[config.mk]
export PLATFORM = asap7
export DESIGN_NAME = mem_arbiter_flat
export DESIGN_NICKNAME = d
export VERILOG_FILES = /design/src/rtl/mem_arb_pkg.sv /design/src/rtl/mem_arbiter_if.sv /design/src/rtl/arb_rr_pick.sv /design/src/rtl/mem_arbiter.sv /design/src/flat_wrapper.sv
export SDC_FILE = /design/constraint.sdc
export NUM_CORES = 1
export LEC_CHECK = 0
export ABC_AREA = 1
export BUFFER_PORTS_ARGS = -buffer_cell BUFx3_ASAP7_75t_R
export CORE_ASPECT_RATIO = 1.1
export CORE_MARGIN = 1
export CORE_UTILIZATION = 40
export CORNER = BC
export CTS_CLUSTER_DIAMETER = 20
export DETAILED_ROUTE_END_ITERATION = 12
export PLACE_DENSITY = 0.69
export SYNTH_ARGS = -nofsm -noshare
export SYNTH_HDL_FRONTEND = slang
export SYNTH_SLANG_ARGS = --single-unit
[constraint.sdc]
# times in ps, capacitances in fF
create_clock -name clk -period 290 [get_ports clk]
set_clock_uncertainty 20 [all_clocks]
set_input_delay 43.5 -clock clk [delete_from_list [all_inputs] [get_ports clk]]
set_output_delay 43.5 -clock clk [all_outputs]
set_load 2 [all_outputs]
[src/rtl/mem_arb_pkg.sv]
// Shared types and constants for the two-port mem_system arbiter.
package mem_arb_pkg;

    typedef enum logic [2:0] {
        IDLE  = 3'd0,
        ISSUE = 3'd1,
        WAIT  = 3'd2,
        RESP  = 3'd3,
        ERR   = 3'd4
    } arb_state_e;

    localparam logic PORT_I = 1'b0;
    localparam logic PORT_D = 1'b1;

    localparam int DEF_AW = 16;
    localparam int DEF_DW = 16;

endpackage

[src/rtl/mem_arbiter_if.sv]
// Requester-side and mem_system-side signals of the arbiter; master = arbiter, slave = environment.
interface mem_arbiter_if
    import mem_arb_pkg::*;
#(
    parameter int AW = DEF_AW,
    parameter int DW = DEF_DW
);
    logic          i_rd;
    logic [AW-1:0] i_addr;
    logic [DW-1:0] i_data_out;
    logic          i_done;
    logic          i_stall;
    logic          i_hit;

    logic          d_rd;
    logic          d_wr;
    logic [AW-1:0] d_addr;
    logic [DW-1:0] d_data_in;
    logic [DW-1:0] d_data_out;
    logic          d_done;
    logic          d_stall;
    logic          d_hit;

    logic          createdump;
    logic [AW-1:0] mem_addr;
    logic [DW-1:0] mem_data_in;
    logic          mem_rd;
    logic          mem_wr;
    logic          mem_createdump;
    logic [DW-1:0] mem_data_out;
    logic          mem_done;
    logic          mem_stall;
    logic          mem_hit;
    logic          mem_err;
    logic          err;

    modport master (
        input  i_rd, i_addr, d_rd, d_wr, d_addr, d_data_in, createdump,
               mem_data_out, mem_done, mem_stall, mem_hit, mem_err,
        output i_data_out, i_done, i_stall, i_hit,
               d_data_out, d_done, d_stall, d_hit,
               mem_addr, mem_data_in, mem_rd, mem_wr, mem_createdump, err
    );

    modport slave (
        output i_rd, i_addr, d_rd, d_wr, d_addr, d_data_in, createdump,
               mem_data_out, mem_done, mem_stall, mem_hit, mem_err,
        input  i_data_out, i_done, i_stall, i_hit,
               d_data_out, d_done, d_stall, d_hit,
               mem_addr, mem_data_in, mem_rd, mem_wr, mem_createdump, err
    );

endinterface

[src/rtl/arb_rr_pick.sv]
// Combinational two-input round-robin picker: on a tie the port not granted last wins.
module arb_rr_pick
    import mem_arb_pkg::*;
(
    input  logic [1:0] req,
    input  logic       last_grant,
    output logic       gnt_valid,
    output logic       gnt_id
);

    always_comb begin
        gnt_valid = |req;
        gnt_id    = PORT_I;
        if (req == 2'b11) begin
            gnt_id = ~last_grant;
        end else if (req[PORT_D]) begin
            gnt_id = PORT_D;
        end
    end

endmodule

[src/rtl/mem_arbiter.sv]
// Shares one mem_system between the fetch port and the data port, one request at a time.
// Optional WAIT watchdog enabled by defining ARB_TIMEOUT_EN.
module mem_arbiter
    import mem_arb_pkg::*;
#(
    parameter int TIMEOUT_CYCLES = 64,
    parameter int AW             = DEF_AW,
    parameter int DW             = DEF_DW
) (
    input  logic          clk,
    input  logic          rst,
    mem_arbiter_if.master bus
);

    arb_state_e    state_q, state_d;
    logic          owner_q, last_grant_q, is_wr_q, hit_q;
    logic [AW-1:0] addr_q;
    logic [DW-1:0] wdata_q, rdata_q;

    logic [1:0]    req;
    logic          gnt_valid, gnt_id;
    logic          timed_out;
    logic          rd_pulse, wr_pulse, i_done_c, d_done_c, i_stall_c, d_stall_c, err_c;

    assign req = {bus.d_rd | bus.d_wr, bus.i_rd};

    arb_rr_pick u_pick (
        .req        (req),
        .last_grant (last_grant_q),
        .gnt_valid  (gnt_valid),
        .gnt_id     (gnt_id)
    );

`ifdef ARB_TIMEOUT_EN
    localparam int CNT_W = (TIMEOUT_CYCLES > 255) ? $clog2(TIMEOUT_CYCLES + 1) : 8;
    logic [CNT_W-1:0] wait_cnt_q;

    always_ff @(posedge clk) begin
        if (rst || state_q == ISSUE) begin
            wait_cnt_q <= '0;
        end else if (state_q == WAIT) begin
            wait_cnt_q <= wait_cnt_q + 1'b1;
        end
    end

    // Fires in the last permitted WAIT cycle so ERR follows exactly TIMEOUT_CYCLES WAIT cycles.
    assign timed_out = (wait_cnt_q == CNT_W'(TIMEOUT_CYCLES - 1));
`else
    assign timed_out = 1'b0;
`endif

    always_ff @(posedge clk) begin
        if (rst) begin
            state_q      <= IDLE;
            owner_q      <= PORT_I;
            last_grant_q <= PORT_D;
            is_wr_q      <= 1'b0;
            hit_q        <= 1'b0;
            addr_q       <= '0;
            wdata_q      <= '0;
            rdata_q      <= '0;
        end else begin
            state_q <= state_d;
            if (state_q == IDLE && state_d == ISSUE) begin
                owner_q      <= gnt_id;
                last_grant_q <= gnt_id;
                is_wr_q      <= (gnt_id == PORT_D) && bus.d_wr;
                addr_q       <= (gnt_id == PORT_D) ? bus.d_addr : bus.i_addr;
                wdata_q      <= (gnt_id == PORT_D) ? bus.d_data_in : '0;
            end
            if (state_q == WAIT && state_d == RESP) begin
                rdata_q <= bus.mem_data_out;
                hit_q   <= bus.mem_hit;
            end
        end
    end

    always_comb begin
        state_d = state_q;
        case (state_q)
            IDLE: begin
                if (bus.d_rd && bus.d_wr) begin
                    state_d = ERR;
                end else if (gnt_valid) begin
                    state_d = ISSUE;
                end
            end
            ISSUE: state_d = WAIT;
            WAIT: begin
                if (bus.mem_err) begin
                    state_d = ERR;
                end else if (bus.mem_done) begin
                    state_d = RESP;
                end else if (timed_out) begin
                    state_d = ERR;
                end
            end
            RESP:    state_d = IDLE;
            ERR:     state_d = ERR;
            default: state_d = IDLE;
        endcase
    end

    always_comb begin
        rd_pulse = 1'b0;
        wr_pulse = 1'b0;
        i_done_c = 1'b0;
        d_done_c = 1'b0;
        err_c    = 1'b0;
        case (state_q)
            ISSUE: begin
                rd_pulse = ~is_wr_q;
                wr_pulse = is_wr_q;
            end
            RESP: begin
                i_done_c = (owner_q == PORT_I);
                d_done_c = (owner_q == PORT_D);
            end
            ERR:     err_c = 1'b1;
            default: ;
        endcase
        i_stall_c = (req[PORT_I] & ~i_done_c) | err_c;
        d_stall_c = (req[PORT_D] & ~d_done_c) | err_c;
    end

    assign bus.mem_rd         = rd_pulse;
    assign bus.mem_wr         = wr_pulse;
    assign bus.mem_addr       = addr_q;
    assign bus.mem_data_in    = wdata_q;
    assign bus.mem_createdump = bus.createdump;
    assign bus.i_done         = i_done_c;
    assign bus.d_done         = d_done_c;
    assign bus.i_hit          = i_done_c & hit_q;
    assign bus.d_hit          = d_done_c & hit_q;
    assign bus.i_stall        = i_stall_c;
    assign bus.d_stall        = d_stall_c;
    assign bus.i_data_out     = rdata_q;
    assign bus.d_data_out     = rdata_q;
    assign bus.err            = err_c;

    // mem_stall carries no information the Done handshake does not already give.
    logic unused_ok;
    assign unused_ok = bus.mem_stall ^ (TIMEOUT_CYCLES == 0);

endmodule

[src/flat_wrapper.sv]
// flat-port wrapper written by rule: the top's interface ports become plain ports
module mem_arbiter_flat import mem_arb_pkg::*;
#(
    parameter int TIMEOUT_CYCLES = 64,
    parameter int AW             = DEF_AW,
    parameter int DW             = DEF_DW
)
  (clk, rst, bus_i_rd, bus_i_addr, bus_d_rd, bus_d_wr, bus_d_addr, bus_d_data_in, bus_createdump, bus_mem_data_out, bus_mem_done, bus_mem_stall, bus_mem_hit, bus_mem_err, bus_i_data_out, bus_i_done, bus_i_stall, bus_i_hit, bus_d_data_out, bus_d_done, bus_d_stall, bus_d_hit, bus_mem_addr, bus_mem_data_in, bus_mem_rd, bus_mem_wr, bus_mem_createdump, bus_err);
  mem_arbiter_if #(.AW(AW), .DW(DW)) bus_i ();
  input  logic clk;
  input  logic rst;
  input wire logic [$bits(bus_i.i_rd)-1:0] bus_i_rd;
  input wire logic [$bits(bus_i.i_addr)-1:0] bus_i_addr;
  input wire logic [$bits(bus_i.d_rd)-1:0] bus_d_rd;
  input wire logic [$bits(bus_i.d_wr)-1:0] bus_d_wr;
  input wire logic [$bits(bus_i.d_addr)-1:0] bus_d_addr;
  input wire logic [$bits(bus_i.d_data_in)-1:0] bus_d_data_in;
  input wire logic [$bits(bus_i.createdump)-1:0] bus_createdump;
  input wire logic [$bits(bus_i.mem_data_out)-1:0] bus_mem_data_out;
  input wire logic [$bits(bus_i.mem_done)-1:0] bus_mem_done;
  input wire logic [$bits(bus_i.mem_stall)-1:0] bus_mem_stall;
  input wire logic [$bits(bus_i.mem_hit)-1:0] bus_mem_hit;
  input wire logic [$bits(bus_i.mem_err)-1:0] bus_mem_err;
  output wire logic [$bits(bus_i.i_data_out)-1:0] bus_i_data_out;
  output wire logic [$bits(bus_i.i_done)-1:0] bus_i_done;
  output wire logic [$bits(bus_i.i_stall)-1:0] bus_i_stall;
  output wire logic [$bits(bus_i.i_hit)-1:0] bus_i_hit;
  output wire logic [$bits(bus_i.d_data_out)-1:0] bus_d_data_out;
  output wire logic [$bits(bus_i.d_done)-1:0] bus_d_done;
  output wire logic [$bits(bus_i.d_stall)-1:0] bus_d_stall;
  output wire logic [$bits(bus_i.d_hit)-1:0] bus_d_hit;
  output wire logic [$bits(bus_i.mem_addr)-1:0] bus_mem_addr;
  output wire logic [$bits(bus_i.mem_data_in)-1:0] bus_mem_data_in;
  output wire logic [$bits(bus_i.mem_rd)-1:0] bus_mem_rd;
  output wire logic [$bits(bus_i.mem_wr)-1:0] bus_mem_wr;
  output wire logic [$bits(bus_i.mem_createdump)-1:0] bus_mem_createdump;
  output wire logic [$bits(bus_i.err)-1:0] bus_err;
  assign bus_i.i_rd = bus_i_rd;
  assign bus_i.i_addr = bus_i_addr;
  assign bus_i.d_rd = bus_d_rd;
  assign bus_i.d_wr = bus_d_wr;
  assign bus_i.d_addr = bus_d_addr;
  assign bus_i.d_data_in = bus_d_data_in;
  assign bus_i.createdump = bus_createdump;
  assign bus_i.mem_data_out = bus_mem_data_out;
  assign bus_i.mem_done = bus_mem_done;
  assign bus_i.mem_stall = bus_mem_stall;
  assign bus_i.mem_hit = bus_mem_hit;
  assign bus_i.mem_err = bus_mem_err;
  assign bus_i_data_out = bus_i.i_data_out;
  assign bus_i_done = bus_i.i_done;
  assign bus_i_stall = bus_i.i_stall;
  assign bus_i_hit = bus_i.i_hit;
  assign bus_d_data_out = bus_i.d_data_out;
  assign bus_d_done = bus_i.d_done;
  assign bus_d_stall = bus_i.d_stall;
  assign bus_d_hit = bus_i.d_hit;
  assign bus_mem_addr = bus_i.mem_addr;
  assign bus_mem_data_in = bus_i.mem_data_in;
  assign bus_mem_rd = bus_i.mem_rd;
  assign bus_mem_wr = bus_i.mem_wr;
  assign bus_mem_createdump = bus_i.mem_createdump;
  assign bus_err = bus_i.err;
  mem_arbiter #(.TIMEOUT_CYCLES(TIMEOUT_CYCLES), .AW(AW), .DW(DW)) u_core (.clk(clk), .rst(rst), .bus(bus_i));
endmodule
==> results.sh, run 1 <==
export IMPL_fp_dieW_um=12.72
export IMPL_leakage_nw=43.52
export IMPL_cts_buffer_depth=2
export IMPL_drc=0
export IMPL_wl_um=1121
export IMPL_power_density_mw_per_mm2=13560
export IMPL_final_setup_viol_count=0
export IMPL_timing_hold_worst_start="rst"
export IMPL_areaGrowthSynthToFinish_pct=33.05
export IMPL_cts_sinks=55
export IMPL_m4_length_um=124
export IMPL_clk_pin_slew_worst_paths_ps=24
export IMPL_syn_area_um2=50.56
export IMPL_clockRootBuffer="BUFx4"
export IMPL_synth_most_common_cell="NAND2x1"
export IMPL_synth_main_ff_cell="DFFHQNx1"
export IMPL_utilization_pct=54.19
export IMPL_rsz0062_at_grt="false"
export IMPL_yosys_top_cells_area="DFFHQNx1 32%, NAND2x1 12%, NAND3x1 11%, AOI21x1 8.5%, OAI21x1 7.4%"
export IMPL_irDropWorstVdd_uv=5383
export IMPL_cts_tree="built"
export IMPL_synth_commonest_cells="70 x NAND2x1, 58 x INVx1, 55 x DFFHQNx1"
export IMPL_htree_levels=2
export IMPL_start_util_pct=40.73
export IMPL_synth_async_reset_ratio_pct=0
export IMPL_postCtsSetupBuffers=0
export IMPL_fin_tns_setup_ps=0
export IMPL_period_needed_ps=244.6
export IMPL_slew_headroom_pct=70.33
export IMPL_worst_pin_slew_ps=94.93
export IMPL_syn_area_per_cell_um2=0.1187
export IMPL_slew_viol_final=0
export IMPL_outcome="complete, no violations"
export IMPL_synth_cell_type_count=22
export IMPL_fmax_mhz=4088
export IMPL_die_height_um=13.79
export IMPL_hold_violations=0
export IMPL_grt_pass1_wl_um=1845
export IMPL_synthCells=426
export IMPL_nNetsFinal=653
export IMPL_worstPathArrival_ps=181
export IMPL_ff2ff_setup_slack_ps=72
export IMPL_dp_final_hpwl_um=839.9
export IMPL_synth_top_area_share_pct=31.72
export IMPL_ys_seq_elements=55
export IMPL_endpoint_kind="primary output"
export IMPL_critPathKind="reg2out"
export IMPL_r2r_start="u_core.state_q[0]"
export IMPL_wl_m2_um=409
export IMPL_reg2reg_to="u_core.bus.d_data_out[5]"
export IMPL_synthesis_nets=500
export IMPL_synth_top_area_cell="DFFHQNx1"
export IMPL_viasPerCell=5.977
export IMPL_rows=43
export IMPL_nFillCells=645
export IMPL_grt_overflow=0
export IMPL_drive_gt1_share_pct=36.90
export IMPL_die_area_um2=175.4
export IMPL_ios=148
export IMPL_numCtsBuffers=5
export IMPL_m3_length_um=521
export IMPL_hold_depth=2
export IMPL_startpoint_type="register"
export IMPL_postCtsHoldBufs=35
export IMPL_drt_iter0_markers=53
export IMPL_grt_max_degree=37
export IMPL_hp_class="in2reg"
export IMPL_hold_end="u_core.bus.d_data_out[11]"
export IMPL_required_ps=227
export IMPL_postCtsResizedCells=0
export IMPL_ant_nets=0
export IMPL_grtUsageTotal_pct=7.933
export IMPL_reg2regPathDepth=6
export IMPL_place_gp_congestion=0.5406
export IMPL_yosysSeqAreaShare_pct=31.72
export IMPL_finalPower_mw=0.9124
export IMPL_core_area_um2=124.1
export IMPL_yosysWarnings=1
export IMPL_wl_per_cell_um=1.683
export IMPL_num_vias=3981
export IMPL_io_buffers=144
export IMPL_cap_violations=0
export IMPL_first_pass_iters=3
export IMPL_crit_fanout=5
export IMPL_fin_crit_sh_pct=84.35
export IMPL_antenna_cells=0
export IMPL_clock_latency_ps=45
export IMPL_grt_pass1_vias=3987
## worst max-delay path by stage
stage / startpoint / endpoint / cells after the start
after floorplan: u_core.state_q[2] / u_core.state_q[0] / 6
after global placement: bus_d_wr / u_core.bus.mem_data_in[13] / 6
after detailed placement: bus_d_wr / u_core.is_wr_q / 6
after CTS: u_core.state_q[2] / bus_d_stall / 4
after global routing: u_core.state_q[2] / bus_d_stall / 4
final: u_core.state_q[2] / bus_d_stall / 4
## where the power goes
part	total, mW	switching [mW]	internal, mW
clock network	0.255	0.0989	0.156
registers	0.344	0.0190	0.325
logic	0.314	0.180	0.133
## critical path: stages, from the launching register on
cell	delay, ps
DFFHQNx1	55
INVx2	13
OR4x1	33
AO21x1	21
BUFx3	15
## state kept, by name, summed over array words and instances (netlist names)
name and flops:
u_core.bus.d_data_out 16, u_core.bus.mem_addr 16, u_core.bus.mem_data_in 16, u_core.hit_q 1, u_core.is_wr_q 1, u_core.last_grant_q 1, u_core.owner_q 1, u_core.state_q 3
## area by class of cell
type / count / area (um^2) / area share, %
clock buffer: 8 / 1.618 / 2.406
inverter: 60 / 2.654 / 3.945
multi-input combinational: 265 / 28.14 / 41.83
sequential: 55 / 16.04 / 23.84
tap: 86 / 2.508 / 3.728
timing repair buffer: 192 / 16.32 / 24.25
## per-layer routing
metal	track usage, %	vias to the layer above	share of wire (%)
M3	15.09	239	46
M6	0	0	0
M7	0	-	0
M5	3.109	0	5.8
M1	-	1627	-
M2	16.84	2043	36
M4	3.954	72	11
## cells in the final DEF (no fill, tap or decap), drive strengths merged, types with 3 or more instances in the layout
cell type	count
OAI21	32
BUF	200
INV	60
AND3	17
NOR2	40
AND2	5
OA21	3
AO21	19
NAND2	73
DFFHQN	55
AOI21	37
NAND3	35
## per-stage QoR
step,cells,area [um^2],hold WS [ps],setup WS (ps)
2_1_floorplan,426,50.56,24.21,84.66
3_3_place_gp,621,62.96,25.24,34.11
3_5_place_dp,621,62.96,25.66,32.65
4_1_cts,664,67.13,0.01075,42.50
5_1_grt,666,67.27,0.2107,36.52
6_report,666,67.27,1.233,45.39
## logic make-up (layout without fill, tap and decap cells)
| kind of cell | Yosys count | count (layout) | share of synthesized area (%) |
|---|---|---|---|
| compound gates | 91 | 91 | 19.81 |
| flops | 55 | 55 | 31.72 |
| buf+inv | 106 | 260 | 12.63 |
| simple gates | 174 | 174 | 35.84 |
Note: power is estimated with default switching activity, not from simulation.
==> run 2, diff against run 1 <==
==> constraint.sdc (replaced) <==
# times in ps, capacitances in fF
create_clock -name clk -period 232 [get_ports clk]
set_clock_uncertainty 20 [all_clocks]
set_input_delay 34.8 -clock clk [delete_from_list [all_inputs] [get_ports clk]]
set_output_delay 34.8 -clock clk [all_outputs]
set_load 2 [all_outputs]
==> run 2 against run 1 <==
  * Routed wire length grew 2.9%
  * Clock power shrank 17%
  * Die area is the same
  * Cell count grew 7.8%
  * Sequential share of layout area shrank 1.1 points
  * Hold slack gained 0.82 ps
  * Core utilization grew 2.7 points
  * Power grew 17%
  * Non-clock buffer count grew 52
  * Critical path depth shrank 1
  * Flip-flop and latch count is the same
==> results.sh, run 2 (synthesis gave the netlist of run 1 again) <==
export IMPL_outcome="complete, no violations"
export IMPL_hp_class="in2reg"
export IMPL_critPathKind="reg2out"
export IMPL_place_gp_congestion=0.5381
export IMPL_power_density_mw_per_mm2=15120
export IMPL_slew_viol_final=0
export IMPL_final_setup_viol_count=0
export IMPL_startpoint_type="register"
export IMPL_layout_commonest_cell="BUFx3"
export IMPL_dp_final_hpwl_um=834.7
export IMPL_nNetsFinal=705
export IMPL_endpoint_kind="primary output"
export IMPL_cp_startpoint="u_core.state_q[0]"
export IMPL_clock_latency_ps=45
export IMPL_m3_length_um=549
export IMPL_htree_levels=2
export IMPL_worstPathArrival_ps=171
export IMPL_num_vias=4159
export IMPL_hold_depth=5
export IMPL_io_buffers=144
export IMPL_cts_buffer_depth=2
export IMPL_start_util_pct=40.73
export IMPL_leakage_nw=45.40
export IMPL_grt_overflow=0
export IMPL_grt_pass1_wl_um=1936
export IMPL_grt_pass1_vias=4263
export IMPL_m4_length_um=125
export IMPL_cts_tree="built"
export IMPL_wl_um=1153
export IMPL_drt_iter0_markers=27
export IMPL_core_area_um2=124.1
export IMPL_nFillCells=681
export IMPL_cts_sinks=55
export IMPL_areaGrowthSynthToFinish_pct=39.65
export IMPL_required_ps=177
export IMPL_clk_pin_slew_worst_paths_ps=24
export IMPL_cap_violations=0
export IMPL_first_pass_iters=2
export IMPL_layout_common_cells="157 x BUFx3, 84 x BUFx2, 70 x NAND2x1"
export IMPL_worst_pin_slew_ps=118.0
export IMPL_die_area_um2=175.4
export IMPL_fin_tns_setup_ps=0
export IMPL_hold_violations=0
export IMPL_drc=0
export IMPL_fin_crit_sh_pct=97.41
export IMPL_clockRootBuffer="BUFx4"
export IMPL_cp_slowest_cell="DFFHQNx2"
export IMPL_finalWorstSetupSlack_ps=6.019
export IMPL_ff2ff_setup_slack_ps=30
export IMPL_slew_headroom_pct=63.13
export IMPL_grt_max_degree=37
export IMPL_r2r_start="u_core.state_q[0]"
export IMPL_reg2regPathDepth=6
export IMPL_rsz0062_at_grt="false"
export IMPL_timing_hold_worst_start="bus_d_addr[15]"
export IMPL_wl_per_cell_um=1.606
export IMPL_reg2reg_to="u_core.bus.mem_data_in[13]"
export IMPL_wl_m2_um=418
export IMPL_fp_dieW_um=12.72
export IMPL_viasPerCell=5.792
export IMPL_grtUsageTotal_pct=8.241
export IMPL_max_stage_delay_ps=54
export IMPL_rows=43
export IMPL_fmax_mhz=4425
export IMPL_period_needed_ps=226.0
export IMPL_antenna_cells=0
export IMPL_irDropWorstVdd_uv=7915
export IMPL_drive_gt1_share_pct=42.56
export IMPL_numCtsBuffers=5
export IMPL_hold_end="u_core.bus.mem_addr[15]"
export IMPL_ant_nets=0
export IMPL_ios=148
export IMPL_die_height_um=13.79
export IMPL_place_ws_ps=22.44
export IMPL_crit_fanout=5
export IMPL_path_cells="OR4x1 > AO21x1 > BUFx3"
## run 2: worst max-delay path: cells and delay by family (launching register included)
family / cells / cell delay [ps]
AO/OA/AOI/OAI: 1 / 20
buffers and inverters: 1 / 14
flip-flops: 1 / 54
AND/OR/NAND/NOR: 1 / 37
## run 2: how the worst max path moves through the flow
stage / depth (start not counted) / to / slack (ps)
floorplan: 6 / u_core.state_q[0] / 27
global placement: 7 / u_core.bus.mem_addr[10] / 24
detailed placement: 7 / u_core.bus.mem_addr[9] / 22
CTS: 3 / bus_i_stall / 0.8
global route: 4 / bus_i_stall / 0.6
finish: 3 / bus_i_stall / 6
## run 2: timing repair
| action | in CTS | in global routing |
|---|---|---|
| hold buffers | 84 | 0 |
| endpoints found under the hold margin | 54 | 0 |
| resized for setup | 3 | 0 |
| pin swaps | 0 | 4 |
| setup buffers | 2 | 1 |
| setup endpoints to repair | 2 | 2 |
## run 2: layout make-up
class,count,area (um^2),share of cell area (%)
clock inverters,1,0.07290,0.1032
inverters,60,2.654,3.758
well taps,86,2.508,3.552
clock buffers,7,0.8602,1.218
multi-input cells,265,28.14,39.85
flip-flops and latches,55,16.08,22.78
repair buffers,244,20.30,28.74
## run 2: routing by layer
layer | track usage, % | part of all wire, %
M2 | 17.26 | 36
M3 | 16.35 | 48
M4 | 3.660 | 11
M5 | 3.040 | 5.2
M6 | 0 | 0
M7 | 0 | 0
## run 2: power breakdown
part	internal, mW	switching, mW
clock	0.0940	0.118
sequential	0.406	0.0219
combinational	0.192	0.235
total	0.693	0.375
## run 2: stage by stage
step / hold slack, ps / cells / area, um^2 / power [mW] / utilization, %
floorplan: 22.00 / 426 / 50.56 / 0.7252 / -
global placement: 25.26 / 623 / 63.25 / 0.8269 / 50.95
detailed placement: 25.47 / 623 / 63.25 / 0.8300 / 50.95
CTS: 0.2046 / 717 / 70.52 / 1.075 / 56.81
global route: 0.06858 / 718 / 70.61 / 1.106 / 56.88
finish: 2.055 / 718 / 70.61 / 1.068 / 56.88
